$ cat config.mk
export PLATFORM = ihp-sg13g2
export DESIGN_NAME = lane_serializer
export DESIGN_NICKNAME = d
export VERILOG_FILES = /design/src/rtl/lane_serializer.sv
export SDC_FILE = /design/constraint.sdc
export NUM_CORES = 1
export LEC_CHECK = 0
export BUFFER_PORTS_ARGS = -buffer_cell sg13g2_buf_1
export CORE_UTILIZATION = 50
export CTS_BUF_LIST = sg13g2_buf_2
export CTS_CLUSTER_SIZE = 6
export DETAILED_ROUTE_END_ITERATION = 10
export GPL_ROUTABILITY_DRIVEN = 1
export PLACE_DENSITY = 0.71
export SKIP_LAST_GASP = 1
export SYNTH_ARGS = -nofsm -noshare
export SYNTH_HDL_FRONTEND = slang
export SYNTH_SLANG_ARGS = --single-unit
$ cat constraint.sdc
create_clock -name clk_2f -period 1.37 [get_ports clk_2f]
set_input_delay 0.274 -clock clk_2f [delete_from_list [all_inputs] [get_ports clk_2f]]
set_output_delay 0.274 -clock clk_2f [all_outputs]
set_load 0.02 [all_outputs]
$ cat src/rtl/lane_serializer.sv
// lane_serializer: buffers 32-bit lane words in a 2-deep FIFO and sends them MSB first, filling gaps with K28.5 idle symbols.
// Ports:
//   clk_2f    - rising-edge clock for all state
//   reset     - asynchronous active-low reset
//   lane      - 32-bit word from one stripe lane
//   valid_in  - lane carries a word this cycle
//   ready     - a word offered this cycle will be stored
//   data_out  - registered serial bit
//   valid_out - registered, data_out is a payload bit
//   overflow  - sticky, a word was offered while ready was low
module lane_serializer (
  input  logic        clk_2f,
  input  logic        reset,
  input  logic [31:0] lane,
  input  logic        valid_in,
  output logic        ready,
  output logic        data_out,
  output logic        valid_out,
  output logic        overflow
);
  localparam logic [7:0] IDLE_SYM = 8'hBC;
  typedef enum logic {IDLE, SEND} state_t;
  state_t      state_q, state_d;
  logic [4:0]  cnt_q, cnt_d;
  logic [1:0]  count_q, count_d;
  logic        wptr_q, rptr_q;
  logic [31:0] mem_q [2];
  logic [31:0] shift_q, shift_d;
  logic        data_q, data_d, valid_q, valid_d, ovf_q;
  logic        push, pop, last;
  assign ready     = reset && (count_q < 2'd2);
  assign data_out  = data_q;
  assign valid_out = valid_q;
  assign overflow  = ovf_q;
  // pop only at the last bit of a symbol, judged on the count before this edge's push
  always_comb begin
    push    = valid_in && ready;
    last    = (state_q == IDLE) ? (cnt_q == 5'd7) : (cnt_q == 5'd31);
    pop     = last && (count_q != 2'd0);
    count_d = count_q + {1'b0, push} - {1'b0, pop};
    state_d = pop ? SEND : (last ? IDLE : state_q);
    cnt_d   = last ? 5'd0 : cnt_q + 5'd1;
    shift_d = pop ? mem_q[rptr_q] : shift_q;
    data_d  = (state_q == IDLE) ? IDLE_SYM[3'd7 - cnt_q[2:0]] : shift_q[5'd31 - cnt_q];
    valid_d = (state_q == SEND);
  end
  always_ff @(posedge clk_2f) begin
    if (push) mem_q[wptr_q] <= lane;
  end
  always_ff @(posedge clk_2f or negedge reset) begin
    if (!reset) begin
      state_q <= IDLE;
      cnt_q   <= 5'd0;
      count_q <= 2'd0;
      wptr_q  <= 1'b0;
      rptr_q  <= 1'b0;
      shift_q <= 32'd0;
      data_q  <= 1'b0;
      valid_q <= 1'b0;
      ovf_q   <= 1'b0;
    end else begin
      state_q <= state_d;
      cnt_q   <= cnt_d;
      count_q <= count_d;
      wptr_q  <= wptr_q ^ push;
      rptr_q  <= rptr_q ^ pop;
      shift_q <= shift_d;
      data_q  <= data_d;
      valid_q <= valid_d;
      ovf_q   <= ovf_q | (valid_in & ~ready);
    end
  end
endmodule

**Yosys cells after proc, flatten, opt, wreduce, memory -nomap -nowiden**

Memories as Yosys holds them, arrays and structs flattened. A register that Yosys moved wholly into a read port is not among the register bits.
Cells that the tools add are included.

- Output and inout bits: 4
- Register bits: 13
- Memory bits (read-only): 8
- RAM bits: 64
- Bits in latches: 0
- Memories: 2
- Word-level logic and storage cells: 41

- Reductions and logical operators: 6
- Multiply operators: 0
- Order comparisons: 3
- Add/sub/neg operators: 5
- Shifts and indexed selects: 0
- Bitwise gates (word level): 5
- Muxes and demuxes: 10
- Div/mod/pow operators: 0
- Equal/unequal tests: 2

Memory list:

| name | words | bits a word | rd ports | clocked after memory_dff | wr ports | RTL line | RTL |
|---|---|---|---|---|---|---|---|
| mem_q | 2 | 32 | 1 | 1 | 1 | 27 | `logic [31:0] mem_q [2];` |
| (name not given) | 8 | 1 | 1 | 0 | 0 | 44 | `data_d = (state_q == IDLE) ? IDLE_SYM[3'd7 - cnt_q[2:0]] : shift_q[5'd31 - cnt_q];` |

Operators with widths:

| kind | count |
|---|---|
| $mux 1 | 8 |
| $lt 5x6->1 const B | 1 |
| $add 5x1->5 const B | 1 |
| $bmux 1 s5 | 1 |
| $eq 5x3->1 const B | 1 |
| $eq 5x5->1 const B | 1 |
| $mux 5 | 1 |
| $sub 5x5->5 const A | 1 |
| $lt 3x4->1 const B | 1 |
| $reduce_bool 2->1 | 2 |
| $logic_and 1x1->1 | 3 |
| $sub 3x3->3 const A | 1 |
| $add 2x1->2 | 1 |
| $lt 2x2->1 const B | 1 |
| $sub 2x1->2 | 1 |
| $xor 1x1->1 | 2 |
| $and 1x1->1 | 1 |
| $logic_not 1->1 | 1 |
| $not 1->1 | 1 |
| $or 1x1->1 | 1 |

**Depth between registers and ports, before layout**

- Word-level depth: 5
- Depth in mapped cells: 7
- Depth with buffers taken out: 4

**Worst setup path after synthesis**

OpenSTA, ideal clock, no wires.

- Kind: input to register
- From: input port reset
- To: memory mem_q[0][10]
- Arrival time: 1.140 ns
- Stages: 5
- Path slack: 0.108 ns
- Path buffers: 1
- Path through: nor2b_1 -> nand2_1 -> nor2_2 -> buf_8 -> mux2_1

- Word-level cells in the longest chain between the ends: 4

Ends and longest elaborated chain:

| item | RTL line | RTL |
|---|---|---|
| from (decl) | 13 | `input logic reset,` |
| $logic_and 1x1->1 | 31 | `assign ready = reset && (count_q < 2'd2);` |
| $logic_and 1x1->1 | 37 | `push = valid_in && ready;` |
| $mux 1 | 48 | `if (push) mem_q[wptr_q] <= lane;` |
| $mux 1 (implied by the code) | 48 |  |
| to (decl) | 27 |  |

No other way between the ends.

**Worst setup path in the final report**

- From: register cnt_q[4]
- To: register shift_q[26], read port of mem_q

- Word-level cells in the longest chain between the ends: 3
- Elaborated cells between the ends (all ways): 4
- Those cells by class: eq/ne (2); mux (1); reduce/logical (1)

Ends and longest elaborated chain:

| item | RTL line | RTL |
|---|---|---|
| from (decl) | 24 | `logic [4:0] cnt_q, cnt_d;` |
| from (signal assigned) | 63 | `cnt_q <= cnt_d;` |
| $eq 5x3->1 or $eq 5x5->1 (tied branches) | 38 | `last = (state_q == IDLE) ? (cnt_q == 5'd7) : (cnt_q == 5'd31);` |
| $mux 1 (*) | 38 |  |
| $logic_and 1x1->1 (*) | 39 | `pop = last && (count_q != 2'd0);` |
| to (decl) | 28 | `logic [31:0] shift_q, shift_d;` |

Every way passes the cells marked *; elsewhere a longest branch is shown, timed or not.
A chain may end at the register's enable or synchronous reset.

==> metrics.md <==
| Metric | Value |
|---|---|
| Status | complete, but fails checks |
| Failing checks | fanout limit |
| Worst hold slack | around 120 ps |
| Row count | 35 |
| Vias in the first global route | about 3,100 |
| Synth area leaders | dfrbpq_1, mux2_1, mux4_1 |
| Fin. Hold Viols | 0 |
| # Post-CTS Setup Buffers | 0 |
| Overall power | 6560 µW |
| Tcrit/Tclk final | 0.942 |
| Well Taps | 0 |
| Crit-path slowest cell | dfrbpq_1 |
| CP Class | reg -> reg |
| Setup crit end kind | flop |
| Cts hold-fix bufs | 0 |
| Yosys top cell by area | dfrbpq_1 |
| PortBufs | 38 |
| Fin nets | 506 |
| Synthesized area | 9030 µm² |
| RSZ-0062 raised after global routing | no |
| DRT iter0 DRCs | 105 |
| Slew @ Worst Pin | ~270 ps |
| Clock Tree Root | buf_2 |
| Crit-path cells | or3_1 -> a21o_1 -> or2_1 -> buf_8 -> buf_1 -> mux2_1 |
| Top-area cell type share of the netlist area | 0.592 |
| Worst-path maximum fanout | 7 |
| Remaining global-route overflow | 0 |
| Setup violators final | 0 |
| Mapped Cells | 335 |
| Initial cell density of the core | 0.509 |
| Post-DP HPWL | between 9 and 10 mm |
| Worst rel slew slack | 0.891 |
| Pre-CTS setup slack | -28.6 ps |
| Skew final | between 10 and 15 ps |
| Die width | roughly 170 µm |
| Drt via density | 5.74 |
| Largest stage delay, worst path | 270 ps |
| Diodes inserted | 0 |
| DRC viols | 0 |
| Clk sinks | 109 |
| Worst EP required | 1590 ps |
| Number of nets still failing antenna checks after routing | 0 |
| Unique masters post-synth | 29 |
| Total track usage | 0.0616 |
| Drt pass-1 iters | 5 |
| Max-cap violations | 0 |
| Leakage | 0.536 µW |
| Max VDD drop | 4850 µV |
| CTS max path bufs | 2 |
| CTS tree | done |
| Number of fill cells | 922 |
| Max-fanout violation count | 1 |
| Die Span Y | 169 µm |
| FMAX | 775 MHz |
| Post-Synthesis Mean Instance Area | 26.9 µm² |
| TritonCTS buffer count | 17 |
| Hold WC Path Type | in -> reg |
| Pin count of the biggest net entering global routing | 17 |
| Synth warn | 1 |
| First-pass GRT wire length | 20.0 mm |
| Fraction of layout cells with a size suffix above 1 | 0.0678 |
| WP data arrival | 1510 ps |
| Routed len/inst | ~26 µm |
| Routed WL | 12.5 mm |
| Die area | 28,700 µm² |
| Top-count cell post-synth | mux2_1 |
| H-tree depth | 4 |
| Core ar. | 17,700 µm² |
| Clock slew at reported path FFs | 80 ps |
| Worst Slack Setup Final | ~80 ps |
| Worst-Skew Late Latency | 340 ps |
| Synth cell count leaders | mux2_1, dfrbpq_1, nand2_1 |
| Crit path time final | 1290 ps |
| Final GP Congestion | 0.473 |
| Slew Viols, Final | 0 |
| Ys flop type | dfrbpq_1 |
| Flops & latches, synth | about 110 |
| Sequential-to-total area share from yosys stat | 0.592 |
| Critical path startpoint category | flop |
| Initial antenna violation count | 0 |
| I/O Pins | 39 |
| Synthesis-to-layout area growth | 10.2% |
| PwrDens | 659 nW/µm² |
| Total number of vias | ~2,700 |
-- state kept, by name (all words and copies together) (netlist names) --
signal	flops
cnt_q	5
state_q	1
valid_out	1
rptr_q	1
data_out	1
wptr_q	1
overflow	1
count_q	2
mem_q	64
shift_q	32
-- critical path, delay by kind of cell, from the launching register on --
kind	cells	cell delay, ps
buffers and inverters	2	240
AO/OA/AOI/OAI	1	140
AND/OR/NAND/NOR	2	370
flip-flops	1	270
multiplexers	1	150
-- per-stage QoR --
stage | instance area, µm² | utilization | setup TNS (ps) | cells
2_1_floorplan | 9480 | - | 0 | 398
3_3_place_gp | 9770 | 0.551 | 0 | 452
3_5_place_dp | 9770 | 0.551 | -184 | 452
4_1_cts | 9940 | 0.561 | 0 | 472
5_1_grt | 9940 | 0.561 | 0 | 472
6_report | 9940 | 0.561 | 0 | 472
-- path summary, 6_finish.rpt --
| path | from | endpoint | slack [ps] | cells past startpoint |
|---|---|---|---|---|
| max | cnt_q[4] | shift_q[26] | 80 | 6 |
| min | lane[2] | mem_q[0][2] | 120 | 2 |
| max reg2reg | cnt_q[4] | shift_q[26] | 80 | 6 |
| min reg2reg | overflow | overflow | 290 | 1 |
| max in group asynchronous | reset | rptr_q | 530 | 4 |
| min in group asynchronous | reset | shift_q[11] | 360 | 2 |
-- cells in the final DEF (no fill, tap or decap), types with 3 or more instances in the layout --
cell type  Yosys  layout
mux4_1         7       7
a21oi_1        3       3
buf_1          7      64
nand4_1        5       5
buf_8          6       6
or2_1          3       3
buf_2          7      22
nand2b_1       6       6
nand2_1       11      11
and2_1         3       3
inv_1          5       8
dfrbpq_1     109     109
xnor2_1        6       6
tiehi          1      64
o21ai_1        4       4
buf_4          1       3
mux2_1       134     134
-- report_power, final --
part / internal, µW / switching, µW
logic: 382 / 168
clock network: 250 / 620
registers: 4950 / 183
-- routing by layer --
layer	wire, µm	part of all wire	vias to the layer above	global-route usage
Metal1	-	-	1492	-
Metal2	6970	0.56	1185	0.157
Metal3	5280	0.42	32	0.0962
Metal4	199	0.016	0	0
Metal5	0	0	-	0
-- final cells by class --
| type | count | area (µm²) | share of cell area |
|---|---|---|---|
| Sequential cell | 109 | 5340 | 0.537 |
| Multi-Input combinational cell | 196 | 3250 | 0.326 |
| Timing Repair Buffer | 78 | 695 | 0.0699 |
| Tie cell | 64 | 464 | 0.0467 |
| Clock buffer | 17 | 154 | 0.0155 |
| Inverter | 5 | 27.2 | 0.00274 |
| Clock inverter | 3 | 16.3 | 0.00164 |
-- cell families after synthesis --
kind of cell / synth area share
muxes: 0.299
DFF: 0.592
and+or+nand+nor: 0.0382
buffers and inverters: 0.0480
AOI/OAI and AO/OA: 0.0113
xor gates and xnor gates: 0.0113
other: 0.000804
-- repair_timing --
action / CTS / global route
setup endpoints to repair: 0 / 3
hold endpoints to repair: 0 / 0
gates resized for setup: 0 / 1
(Power assumes the default switching activity.)
